--- config.mk ---
export PLATFORM = ihp-sg13g2
export DESIGN_NAME = muldiv_unit
export DESIGN_NICKNAME = d
export VERILOG_FILES = /design/src/rtl/muldiv_unit.sv
export SDC_FILE = /design/constraint.sdc
export NUM_CORES = 1
export LEC_CHECK = 0
export BUFFER_PORTS_ARGS = -buffer_cell sg13g2_buf_2
export CORE_MARGIN = 20
export CORE_UTILIZATION = 46
export DETAILED_ROUTE_END_ITERATION = 6
export GPL_TIMING_DRIVEN = 0
export PLACE_DENSITY = 0.67
export SYNTH_ARGS = -nofsm -noshare
export SYNTH_HDL_FRONTEND = slang
export SYNTH_SLANG_ARGS = --single-unit
--- constraint.sdc ---
create_clock -name CLK -period 3.3 [get_ports CLK]
set_clock_uncertainty 0.1 [all_clocks]
set_input_delay 0.825 -clock CLK [delete_from_list [all_inputs] [get_ports CLK]]
set_output_delay 0.825 -clock CLK [all_outputs]
set_load 0.02 [all_outputs]
--- src/rtl/muldiv_unit.sv ---
// Iterative MIPS multiply/divide unit owning HI/LO; 32-step shift-add / restoring divide.
// Define MULDIV_MADD_EN to enable MADD/MADDU accumulate into {hi,lo}.
module muldiv_unit #(
  parameter int WIDTH  = 32,
  parameter int CYCLES = 32
) (
  input  logic             CLK,
  input  logic             RESETn,
  input  logic             start,
  input  logic [2:0]       op,
  input  logic [WIDTH-1:0] srcA,
  input  logic [WIDTH-1:0] srcB,
  output logic             busy,
  output logic             done,
  output logic             divByZero,
  output logic [WIDTH-1:0] hi,
  output logic [WIDTH-1:0] lo
);

  localparam int W  = WIDTH;
  localparam int CW = $clog2(CYCLES) + 1;
  localparam logic [CW-1:0] LAST = CW'(CYCLES - 1);

  localparam logic [2:0] OP_MULT  = 3'b000;
  localparam logic [2:0] OP_MULTU = 3'b001;
  localparam logic [2:0] OP_DIV   = 3'b010;
  localparam logic [2:0] OP_DIVU  = 3'b011;
  localparam logic [2:0] OP_MTHI  = 3'b100;
  localparam logic [2:0] OP_MTLO  = 3'b101;
`ifdef MULDIV_MADD_EN
  localparam logic [2:0] OP_MADD  = 3'b110;
  localparam logic [2:0] OP_MADDU = 3'b111;
`endif

  typedef enum logic {IDLE, RUN} state_t;

  state_t state_q, state_d;

  logic [CW-1:0]  cnt_q;
  logic [2*W-1:0] acc_q;
  logic [W-1:0]   m_q;
  logic           is_div_q;
  logic           neg_q;
  logic           rneg_q;
`ifdef MULDIV_MADD_EN
  logic           madd_q;
  logic           is_madd;
`endif

  logic           accept;
  logic           go_run;
  logic           wr_hi;
  logic           wr_lo;
  logic           dz;
  logic           sgn;
  logic           is_div;
  logic           sa;
  logic           sb;
  logic [W-1:0]   mag_a;
  logic [W-1:0]   mag_b;

  logic [W:0]     sum;
  logic [W:0]     shl;
  logic [W:0]     diff;
  logic [2*W-1:0] step;
  logic [2*W-1:0] prod;
  logic [W-1:0]   q_fix;
  logic [W-1:0]   r_fix;
  logic [2*W-1:0] res;

  assign busy   = (state_q == RUN);
  assign accept = (state_q == IDLE) && start;

  always_comb begin
    go_run = 1'b0;
    wr_hi  = 1'b0;
    wr_lo  = 1'b0;
    dz     = 1'b0;
    sgn    = 1'b0;
    is_div = 1'b0;
`ifdef MULDIV_MADD_EN
    is_madd = 1'b0;
`endif
    unique case (op)
      OP_MULT: begin
        go_run = 1'b1;
        sgn    = 1'b1;
      end
      OP_MULTU: go_run = 1'b1;
      OP_DIV: begin
        sgn    = 1'b1;
        is_div = 1'b1;
        dz     = (srcB == '0);
        go_run = (srcB != '0);
      end
      OP_DIVU: begin
        is_div = 1'b1;
        dz     = (srcB == '0);
        go_run = (srcB != '0);
      end
      OP_MTHI: wr_hi = 1'b1;
      OP_MTLO: wr_lo = 1'b1;
`ifdef MULDIV_MADD_EN
      OP_MADD: begin
        go_run  = 1'b1;
        sgn     = 1'b1;
        is_madd = 1'b1;
      end
      OP_MADDU: begin
        go_run  = 1'b1;
        is_madd = 1'b1;
      end
`else
      default: ;
`endif
    endcase
  end

  // Iterate on magnitudes; the sign is restored at commit.
  always_comb begin
    sa    = sgn & srcA[W-1];
    sb    = sgn & srcB[W-1];
    mag_a = sa ? (-srcA) : srcA;
    mag_b = sb ? (-srcB) : srcB;
  end

  always_comb begin
    sum  = {1'b0, acc_q[2*W-1:W]} + (acc_q[0] ? {1'b0, m_q} : '0);
    shl  = {acc_q[2*W-1:W], acc_q[W-1]};
    diff = shl - {1'b0, m_q};
    if (!is_div_q)
      step = {sum, acc_q[W-1:1]};
    else if (diff[W])
      step = {acc_q[2*W-2:0], 1'b0};
    else
      step = {diff[W-1:0], acc_q[W-2:0], 1'b1};
  end

  always_comb begin
    prod  = neg_q ? (-step) : step;
    q_fix = neg_q ? (-step[W-1:0]) : step[W-1:0];
    r_fix = rneg_q ? (-step[2*W-1:W]) : step[2*W-1:W];
    res   = is_div_q ? {r_fix, q_fix} : prod;
`ifdef MULDIV_MADD_EN
    if (madd_q)
      res = {hi, lo} + prod;
`endif
  end

  always_ff @(posedge CLK or negedge RESETn) begin
    if (!RESETn)
      state_q <= IDLE;
    else
      state_q <= state_d;
  end

  always_comb begin
    state_d = state_q;
    unique case (state_q)
      IDLE: if (accept && go_run) state_d = RUN;
      RUN:  if (cnt_q == LAST) state_d = IDLE;
      default: state_d = IDLE;
    endcase
  end

  always_ff @(posedge CLK or negedge RESETn) begin
    if (!RESETn) begin
      hi        <= '0;
      lo        <= '0;
      done      <= 1'b0;
      divByZero <= 1'b0;
      cnt_q     <= '0;
      acc_q     <= '0;
      m_q       <= '0;
      is_div_q  <= 1'b0;
      neg_q     <= 1'b0;
      rneg_q    <= 1'b0;
`ifdef MULDIV_MADD_EN
      madd_q    <= 1'b0;
`endif
    end else begin
      done      <= 1'b0;
      divByZero <= 1'b0;
      if (accept) begin
        if (wr_hi) hi <= srcA;
        if (wr_lo) lo <= srcA;
        if (!go_run) begin
          done      <= 1'b1;
          divByZero <= dz;
        end
        cnt_q    <= '0;
        is_div_q <= is_div;
        neg_q    <= sa ^ sb;
        rneg_q   <= sa;
        m_q      <= is_div ? mag_b : mag_a;
        acc_q    <= {{W{1'b0}}, (is_div ? mag_a : mag_b)};
`ifdef MULDIV_MADD_EN
        madd_q   <= is_madd;
`endif
      end else if (state_q == RUN) begin
        acc_q <= step;
        if (cnt_q == LAST) begin
          cnt_q <= '0;
          hi    <= res[2*W-1:W];
          lo    <= res[W-1:0];
          done  <= 1'b1;
        end else begin
          cnt_q <= cnt_q + 1'b1;
        end
      end
    end
  end

endmodule

==> summary.txt, run 1 <==
Die
  – TAP cells: 0
  – Core Region: 0.0692 sq mm
  – Chip Width: 306 um
  – Io pins: 137
  – Row cnt: 69
  – Initial core utilization: 0.470
  – Die Span Y: 306 um
  – Die area: 0.0937 sq mm

Clock tree
  – Clk sinks: 172
  – Skew-Pair Late Insertion Delay: 0.39 ns
  – TritonCTS Buffers: 49
  – CTS tree: built
  – CTS root buf: buf_8
  – H-tree Lvls: 5
  – Clk slew on worst S/H paths: 0.03 ns
  – Hold buffers post-CTS: 0
  – CTS Buffer Depth: 3

Finish
  – Final Non-Filler Cells: 3,270
  – Fin util: 0.596
  – Most common cell after layout, fill and taps aside: buf_1
  – Layout cell share with drive strength beyond 1: 0.193
  – Area grow syn2layout: 26.8%
  – # diodes: 0
  – Filler cell count in the final layout: 3,797
  – Commonest cells after routing, fill and taps aside: 575 x buf_1, 288 x o21ai_1, 239 x nor2_1, 225 x nand2_1, 217 x buf_2
  – Final-stage net count: 3,330

Timing
  – Tightest Pin Transition: 0.454 ns
  – Min setup slack post-route: -0.510 ns
  – Max-slew violations: 0
  – Pins over their fanout limit: 1
  – Final TNS setup: -11.52 ns
  – Unrepaired setup endpoints after global routing: yes
  – Tcrit/Tclk final: 1.15
  – Final min period: 3.81 ns
  – Fmax: 0.262 GHz
  – Final Setup Violations: 43
  – Final hold vios: 0
  – Worst rel slew slack: 0.819

Routing
  – Metal4 wire len: 19,600 um
  – DR WL Metal3: 50,400 um
  – Vias: 23,500
  – Initial DRC Count: 2,858
  – DRC: 1
  – Metal2 Wirelength: 51,000 um
  – Per-cell routed wire length: 37.2 um
  – Routed Wire Length: 122,000 um
  – Vias per cell: 7.19
  – Antenna Violating Nets Remaining: 0
  – Pre-Repair DR Iteration Count: 7

Synth
  – Yosys cell types: 38
  – Yosys top cell area share: 0.259
  – Mapped Nets: 2,675
  – Cell area after synthesis: 0.0326 sq mm
  – Synth area leader: dfrbpq_1
  – Register area share after synthesis: 0.259
  – Register bit total from synthesis: 172
  – Mapped Cells: 2,605
  – Mapped Avg Cell Area: 12.5 sq um
  – Post-synth top flop: dfrbpq_1
  – Yosys Warn Count: 1
  – Area contributors post-synth: dfrbpq_1 26%, o21ai_1 8.0%, a21oi_1 7.5%

Global routing
  – Global-route wire length before repair: 170,000 um
  – Vias in the first global route: 21,200
  – Total GRT Usage: 0.162
  – Gr ovfl total: 0
  – Initial antenna violation count: 0
  – Largest net degree at the start of global routing: 17

Setup path
  – Arr. time, crit path: 3.95 ns
  – Critical path required time: 3.44 ns
  – Slowest stage delay, CP: 0.25 ns
  – CP max-delay cell: xnor2_1
  – Crit path max fanout: 8
  – Worst setup EP type: register
  – Setup CP Type: reg2reg
  – Setup crit start kind: register

Power
  – Final Power: 22.9 mW
  – Static Leak: 2040 nW
  – Peak supply drop: 19.8 mV
  – Pwr dens: 556 mW/mm^2

Placed design
  – GP Congestion: 0.574
  – # port buffers: 120
  – Dpl cells: 2,916
  – Post-detail-place hpwl: 93,900 um

Status
  – Outcome: complete, but fails checks
  – Violated checks: design-rule violations, max-fanout violations, negative setup slack

Min path
  – Hold WC Path Type: reg2reg

Flow run
  – Max-cap violations: 0
logic make-up after synthesis:
group	after synthesis	synth area share
compound gates	694	0.210
xor+xnor	226	0.101
flops	172	0.259
buf+inv	425	0.115
simple gates	1019	0.277
mux	69	0.0385
metal layers:
layer   share of wire  vias up  global-route usage
Metal3           0.41     2165               0.246
Metal4           0.16      110              0.0367
Metal5         0.0067        -             0.00110
Metal1              -    10300                   -
Metal2           0.42    10900               0.383
metrics by stage:
stage / hold slack, ns / worst slack (ns) / instance area, sq um
finish: 0.198 / -0.510 / 41300
global route: 0.197 / -0.624 / 41300
CTS: 0.192 / -0.237 / 39600
detailed placement: 0.183 / -2.51 / 35100
global placement: 0.177 / -0.577 / 33700
floorplan: 0.169 / -0.0678 / 32600
what timing repair did:
action | 4_1_cts | 5_1_grt
pin swaps | 148 | 198
gates resized for setup | 281 | 184
endpoints found under the setup margin | 116 | 62
setup buffers | 235 | 146
gates cloned | 0 | 0
worst max-delay path, delay by kind of cell (launching register included):
family | cells | cell delay, ns
AND/OR/NAND/NOR | 7 | 0.97
XOR/XNOR | 1 | 0.25
AO/OA/AOI/OAI | 9 | 1.27
flip-flops | 1 | 0.19
buffers and inverters | 10 | 0.88
state kept, by name (all words and copies together), names as in the netlist:
| signal | flops |
|---|---|
| hi | 32 |
| divByZero | 1 |
| rneg_q | 1 |
| neg_q | 1 |
| acc_q | 64 |
| done | 1 |
| is_div_q | 1 |
| m_q | 32 |
| cnt_q | 6 |
| lo | 32 |
| busy | 1 |
cell type report:
class                           instances  area (sq um)  share of cell area
Sequential cell                       172          8450               0.205
Buffer                                288          3250              0.0788
Clock inverter                         12          65.3             0.00158
Timing Repair Buffer                  646          6270               0.152
Multi-Input combinational cell       2008         21200               0.513
Clock buffer                           49          1500              0.0365
Inverter                               95           573              0.0139
where the power goes:
group	internal [mW]	switching (mW)	total, mW
Combinational	6.81	9.27	16.1
Clock	1.45	0.803	2.26
Sequential	4.26	0.351	4.61
final timing paths:
kind / slack, ns / endpoint / start / cells after the start
worst max-delay path: -0.51 / hi[27] / acc_q[38] / 27
worst min-delay path: 0.20 / cnt_q[5] / cnt_q[5] / 1
worst max register to register: -0.51 / hi[27] / acc_q[38] / 27
worst min register to register: 0.20 / cnt_q[5] / cnt_q[5] / 1
max in group asynchronous: 1.40 / acc_q[32] / RESETn / 5
min in group asynchronous: 0.96 / m_q[0] / RESETn / 3
synthesized netlist by cell type, types with 62 or more instances:
master    number
a21oi_1      268
buf_1        194
buf_2         74
dfrbpq_1     172
inv_1         88
mux2_1        69
nand2_1      246
nand3_1       97
nor2_1       257
nor2b_1       62
nor3_1        80
o21ai_1      288
xnor2_1      144
xor2_1        82
No activity file was read; power rests on OpenSTA's default activity.
==> run 2: changes to the inputs <==
--- a/config.mk
+++ b/config.mk
@@ -11,6 +11,7 @@
 export DETAILED_ROUTE_END_ITERATION = 6
 export GPL_TIMING_DRIVEN = 0
 export PLACE_DENSITY = 0.67
+export SKIP_LAST_GASP = 1
 export SYNTH_ARGS = -nofsm -noshare
 export SYNTH_HDL_FRONTEND = slang
 export SYNTH_SLANG_ARGS = --single-unit
==> summary.txt, run 2 (synthesis gave the netlist of run 1 again) <==
Status
  – Outcome: complete, but fails checks
  – Violated checks: max-fanout violations, negative setup slack

Clock tree
  – Clk slew on worst S/H paths: 0.03 ns (about the same)
  – CTS Buffer Depth: 3 (unchanged)
  – H-tree Lvls: 5 (unchanged)
  – Skew-Pair Late Insertion Delay: 0.39 ns (about the same)
  – TritonCTS Buffers: 49 (unchanged)
  – CTS root buf: buf_8
  – Clk sinks: 172 (unchanged)
  – Hold buffers post-CTS: 0 (unchanged)
  – CTS tree: built

Routing
  – Vias per cell: 7.17 (-0.29%)
  – Routed Wire Length: 121,000 um (-0.47%)
  – DRC: 0 (-1)
  – Initial DRC Count: 2,712 (-5.1%)
  – Per-cell routed wire length: 37.1 um (-0.35%)
  – Vias: 23,400 (-0.41%)
  – Antenna Violating Nets Remaining: 0 (unchanged)
  – Pre-Repair DR Iteration Count: 5 (-2)

Global routing
  – Gr ovfl total: 0 (unchanged)
  – Global-route wire length before repair: 170,000 um (-0.10%)
  – Vias in the first global route: 21,200 (+0.10%)
  – Initial antenna violation count: 0 (unchanged)
  – Total GRT Usage: 0.162 (-0.000182)
  – Largest net degree at the start of global routing: 17 (unchanged)

Min path
  – Hold WC Path Type: reg2reg
  – Hold Path Origin: cnt_q[5]

Timing
  – Fmax: 0.267 GHz (+1.7%)
  – Min setup slack post-route: -0.445 ns (+0.0647 ns)
  – Tcrit/Tclk final: 1.13 (-0.0196)
  – Final hold vios: 0 (unchanged)
  – Max-slew violations: 0 (unchanged)
  – Final TNS setup: -11.84 ns (-0.322 ns)
  – Pins over their fanout limit: 1 (unchanged)
  – Unrepaired setup endpoints after global routing: yes
  – Final min period: 3.75 ns (-0.0647 ns)
  – Worst rel slew slack: 0.818 (-0.000860)
  – Final Setup Violations: 45 (+4.7%)
  – Tightest Pin Transition: 0.456 ns (+0.00216 ns)

Setup path
  – Crit-path leading delay family: simple AND/OR/NAND/NOR gates
  – Slowest stage delay, CP: 0.25 ns (about the same)
  – Arr. time, crit path: 3.90 ns (-0.05 ns)
  – CP dominant cell by count: buf_16
  – Critical path required time: 3.46 ns (+0.02 ns)
  – Setup crit start kind: register
  – RR Startpoint: acc_q[38]
  – Setup CP Type: reg2reg
  – Crit path max fanout: 8 (unchanged)
  – CP Buf/Inv Count: 10 (unchanged)
  – CP max-delay cell: or4_1
  – Worst setup EP type: register
  – Setup crit start: acc_q[38]

Finish
  – Filler cell count in the final layout: 3,817 (+0.53%)
  – Commonest cells after routing, fill and taps aside: 571 x buf_1, 288 x o21ai_1, 237 x nor2_1, 227 x nand2_1, 215 x buf_2
  – Layout cell share with drive strength beyond 1: 0.189 (-0.00405)
  – # diodes: 0 (unchanged)
  – Biggest register: acc_q
  – Multi-input logic area: 0.0211 sq mm (-0.40%)
  – Final-stage net count: 3,326 (-0.12%)
  – Area grow syn2layout: 26.5%
  – FF+latch area: 0.00844 sq mm (about the same)
  – Most common cell after layout, fill and taps aside: buf_1
  – Fin util: 0.595 (-0.00118)
  – Max reg flops: 64 (unchanged)

Power
  – Peak supply drop: 20.9 mV (+5.5%)
  – Final Power: 23.0 mW (+0.18%)
  – Static Leak: 2040 nW (about the same)
  – Pwr dens: 558 mW/mm^2 (+0.38%)

Die
  – Die area: 0.0937 sq mm (unchanged)
  – Row cnt: 69 (unchanged)
  – Core Region: 0.0692 sq mm (unchanged)
  – Chip Width: 306 um (unchanged)
  – Io pins: 137 (unchanged)
  – Initial core utilization: 0.470 (unchanged)
  – Die Span Y: 306 um (unchanged)
  – TAP cells: 0 (unchanged)

Placed design
  – # port buffers: 120 (unchanged)
  – Setup WS pre-CTS: -2.51 ns (unchanged)
  – GP Congestion: 0.574 (unchanged)
  – Post-detail-place hpwl: 93,900 um (unchanged)

Flow run
  – Max-cap violations: 0 (unchanged)
## run 2: changes by cell type in the layout (fill, tap and decap cells not counted), sizes merged
cell | before | now
buf | 983 | 979
## run 2: path summary, 6_finish.rpt
kind                        endpoint  slack [ns]  cells after the start
setup / recovery              hi[29]       -0.45                     27
hold / removal              cnt_q[5]        0.20                      1
setup reg to reg              hi[29]       -0.45                     27
hold reg to reg             cnt_q[5]        0.20                      1
max in group asynchronous  acc_q[32]        1.38                      5
min in group asynchronous     m_q[0]        0.96                      3
## run 2: layer usage
layer / routed length, um / track usage / part of all wire / up-vias
Metal1: - / - / - / 10300
Metal3: 49900 / 0.245 / 0.41 / 2136
Metal4: 19500 / 0.0370 / 0.16 / 124
Metal5: 1210 / 0.00168 / 0.010 / -
Metal2: 50600 / 0.382 / 0.42 / 10900
## run 2: worst reg2reg max path: stages (launching register included)
cell      delay [ns]
dfrbpq_2        0.20
buf_8           0.08
buf_16          0.07
a221oi_1        0.20
o21ai_1         0.12
a22oi_1         0.12
buf_4           0.14
o21ai_1         0.09
buf_8           0.11
buf_16          0.07
or3_1           0.19
a21o_2          0.17
buf_8           0.09
buf_16          0.07
buf_16          0.07
a221oi_1        0.17
nor4_2          0.11
nand2b_2        0.14
buf_1           0.09
nor4_2          0.14
nand2_2         0.11
or4_1           0.25
buf_2           0.10
nor4_2          0.11
nor2_2          0.06
xor2_1          0.11
o21ai_1         0.19
mux2_1          0.14
## run 2: area by class of cell
cell class | instances | share of cell area
clock buffers | 49 | 0.0365
flip-flops and latches | 172 | 0.205
inverters | 95 | 0.0141
multi-input cells | 2008 | 0.512
repair buffers | 639 | 0.152
plain buffers | 291 | 0.0794
clock inverters | 12 | 0.00159
## run 2: what timing repair did
| item | 4_1_cts | 5_1_grt |
|---|---|---|
| setup buffers | 235 | 131 |
| gates cloned | 0 | 0 |
| gates resized for setup | 273 | 177 |
| hold endpoints to repair | 0 | 0 |
| setup endpoints to repair | 116 | 62 |
| pin swaps | 147 | 183 |
## run 2: report_power, final
group          switching (mW)  internal (mW)  total, mW
logic                    9.25           6.87       16.1
registers               0.352           4.26       4.61
clock network           0.801           1.45       2.26
total                    10.4           12.6       23.0
## run 2: metrics by stage
step	hold slack [ns]	instances	area (sq um)
after global routing	0.197	3266	41200
after floorplan	0.169	2605	32600
final	0.198	3266	41200
after CTS	0.192	3180	39600
after detailed placement	0.183	2916	35100
after global placement	0.177	2725	33700
==> run 3: changes to the inputs <==
--- a/config.mk
+++ b/config.mk
@@ -8,9 +8,9 @@
 export BUFFER_PORTS_ARGS = -buffer_cell sg13g2_buf_2
 export CORE_MARGIN = 20
 export CORE_UTILIZATION = 46
+export CTS_CLUSTER_DIAMETER = 50
 export DETAILED_ROUTE_END_ITERATION = 6
 export GPL_TIMING_DRIVEN = 0
-export PLACE_DENSITY = 0.67
 export SKIP_LAST_GASP = 1
 export SYNTH_ARGS = -nofsm -noshare
 export SYNTH_HDL_FRONTEND = slang
==> constraint.sdc (replaced) <==
create_clock -name CLK -period 3.6 [get_ports CLK]
set_clock_uncertainty 0.1 [all_clocks]
set_input_delay 0.9 -clock CLK [delete_from_list [all_inputs] [get_ports CLK]]
set_output_delay 0.9 -clock CLK [all_outputs]
set_load 0.02 [all_outputs]
==> summary.txt, run 3 (synthesis gave the netlist of run 1 again) <==
Min path
  – Hold WC Path Type: reg2reg
  – Hold Path Origin: hi[27]

Timing
  – Tcrit/Tclk final: 1.05 (-0.0807)
  – Final Setup Violations: 22 (-51%)
  – Unrepaired setup endpoints after global routing: yes
  – Final TNS setup: -1.98 ns (+9.86 ns)
  – Min setup slack post-route: -0.195 ns (+0.250 ns)
  – Final hold vios: 0 (unchanged)
  – Worst rel slew slack: 0.805 (-0.0128)
  – Tightest Pin Transition: 0.488 ns (+0.0322 ns)
  – Pins over their fanout limit: 1 (unchanged)
  – Fmax: 0.263 GHz (-1.3%)
  – Final min period: 3.80 ns (+0.0500 ns)
  – Max-slew violations: 0 (unchanged)

Placed design
  – # port buffers: 120 (unchanged)
  – Setup WS pre-CTS: -2.18 ns (+0.332 ns)
  – DP Area: 0.0350 sq mm (about the same)
  – Post-detail-place hpwl: 94,500 um (+0.63%)
  – GP Congestion: 0.580 (+1.2%)

Global routing
  – Initial antenna violation count: 0 (unchanged)
  – Total GRT Usage: 0.161 (-0.00135)
  – Global-route wire length before repair: 168,000 um (-1.2%)
  – Vias in the first global route: 21,000 (-0.85%)
  – Gr ovfl total: 0 (unchanged)
  – Largest net degree at the start of global routing: 17 (unchanged)

Die
  – Initial core utilization: 0.470 (unchanged)
  – Io pins: 137 (unchanged)
  – Chip Width: 306 um (unchanged)
  – Die Span Y: 306 um (unchanged)
  – TAP cells: 0 (unchanged)
  – Die area: 0.0937 sq mm (unchanged)
  – Row cnt: 69 (unchanged)
  – Core Region: 0.0692 sq mm (unchanged)

Finish
  – Area grow syn2layout: 22.1%
  – Filler cell count in the final layout: 3,905 (+2.3%)
  – Fin util: 0.574 (-0.0209)
  – Biggest register: acc_q
  – Most common cell after layout, fill and taps aside: buf_1
  – # diodes: 0 (unchanged)
  – Max reg flops: 64 (unchanged)
  – Final Cell Area: 0.0397 sq mm (-3.5%)
  – Commonest cells after routing, fill and taps aside: 521 x buf_1, 288 x o21ai_1, 248 x nor2_1, 232 x nand2_1, 217 x a21oi_1
  – Final-stage net count: 3,246 (-2.4%)
  – Layout cell share with drive strength beyond 1: 0.173 (-0.0157)

Routing
  – Antenna Violating Nets Remaining: 0 (unchanged)
  – Vias per cell: 7.15 (-0.26%)
  – Pre-Repair DR Iteration Count: 5 (unchanged)
  – DRC: 0 (unchanged)
  – Routed Wire Length: 119,000 um (-1.7%)
  – Per-cell routed wire length: 37.4 um (+0.80%)
  – Vias: 22,800 (-2.7%)
  – Metal4 wire len: 18,300 um (-6.4%)
  – Metal2 Wirelength: 50,000 um (-1.2%)
  – DR WL Metal3: 49,600 um (-0.57%)
  – Initial DRC Count: 2,539 (-6.4%)

Setup path
  – Arr. time, crit path: 3.96 ns (+0.06 ns)
  – Setup crit end: hi[23]
  – Slowest stage delay, CP: 0.25 ns (about the same)
  – Worst R2R Setup Slack: -0.20 ns (+0.25 ns)
  – RR Endpoint: hi[23]
  – Crit-path leading delay family: buffers and inverters
  – Cell count along the critical path: 28 (+3.7%)
  – CP Buf/Inv Count: 11 (+1)
  – Reg2reg path depth: 28 (+3.7%)
  – Setup crit start kind: register
  – Critical path required time: 3.77 ns (+0.31 ns)
  – RR Startpoint: acc_q[32]
  – Setup CP Type: reg2reg
  – CP max-delay cell: xor2_1
  – Crit path max fanout: 7 (-1)
  – Worst setup EP type: register
  – Setup crit start: acc_q[32]
  – CP dominant cell by count: a21oi_2

Clock tree
  – Clk slew on worst S/H paths: 0.03 ns (about the same)
  – TritonCTS Buffers: 49 (unchanged)
  – CTS Buffer Depth: 3 (unchanged)
  – Clk sinks: 172 (unchanged)
  – Skew-Pair Late Insertion Delay: 0.39 ns (about the same)
  – CTS root buf: buf_8
  – Hold buffers post-CTS: 0 (unchanged)
  – CTS tree: built
  – H-tree Lvls: 5 (unchanged)

Power
  – Pwr dens: 507 mW/mm^2 (-9.1%)
  – Peak supply drop: 22.6 mV (+7.9%)
  – Static Leak: 2090 nW (+2.6%)

Flow run
  – Max-cap violations: 0 (unchanged)

Status
  – Violated checks: max-fanout violations, negative setup slack
  – Outcome: complete, but fails checks
[run 3: cell types whose count changed in the layout (fill, tap and decap cells not counted), moves of 4 or more]
cell	change
a21oi_1	+9
a21oi_2	-9
buf_1	-50
buf_16	-13
buf_2	-7
buf_4	+6
buf_8	-16
inv_1	+4
nand2_1	+5
nand2_2	-5
nor2_1	+11
nor2_2	-11
[run 3: layout make-up]
class,instances,area (sq um),area share
flip-flops and latches,172,8450,0.213
plain buffers,298,3090,0.0779
clock buffers,49,1500,0.0379
multi-input cells,2008,21000,0.527
repair buffers,552,5120,0.129
inverters,95,553,0.0139
clock inverters,12,65.3,0.00164
[run 3: how the worst min path moves through the flow]
stage | cells past startpoint | end
global placement | 2 | hi[27]
finish | 2 | hi[27]
CTS | 2 | hi[27]
global route | 2 | hi[4]
floorplan | 1 | cnt_q[5]
detailed placement | 2 | hi[27]
[run 3: tightest hold or removal path, cell delays in order (launching register included)]
cell      delay (ns)
dfrbpq_1        0.17
nand2_1         0.04
o21ai_1         0.04
[run 3: repair_timing]
action | in CTS | in global routing
cloned | 0 | 0
gates resized for setup | 199 | 126
endpoints found under the setup margin | 101 | 55
pin swaps | 103 | 134
setup buffers | 158 | 102
[run 3: through the flow]
step	hold slack [ns]	cells	total power, mW
2_1_floorplan	0.169	2605	12.0
6_report	0.189	3186	20.2
4_1_cts	0.185	3119	19.1
3_3_place_gp	0.176	2725	15.3
3_5_place_dp	0.177	2918	15.8
5_1_grt	0.202	3186	21.1
[run 3: where the power goes]
part           total [mW]  internal [mW]  switching (mW)
combinational        13.9           5.71            8.17
clock                2.06           1.33           0.725
sequential           4.23           3.90           0.323
total                20.2           10.9            9.21
[run 3: routing by layer]
metal	up-vias	global-route usage	part of all wire
Metal5	-	0.00270	0.011
Metal4	127	0.0406	0.15
Metal2	10600	0.374	0.42
Metal3	1920	0.243	0.42
Metal1	10100	-	-
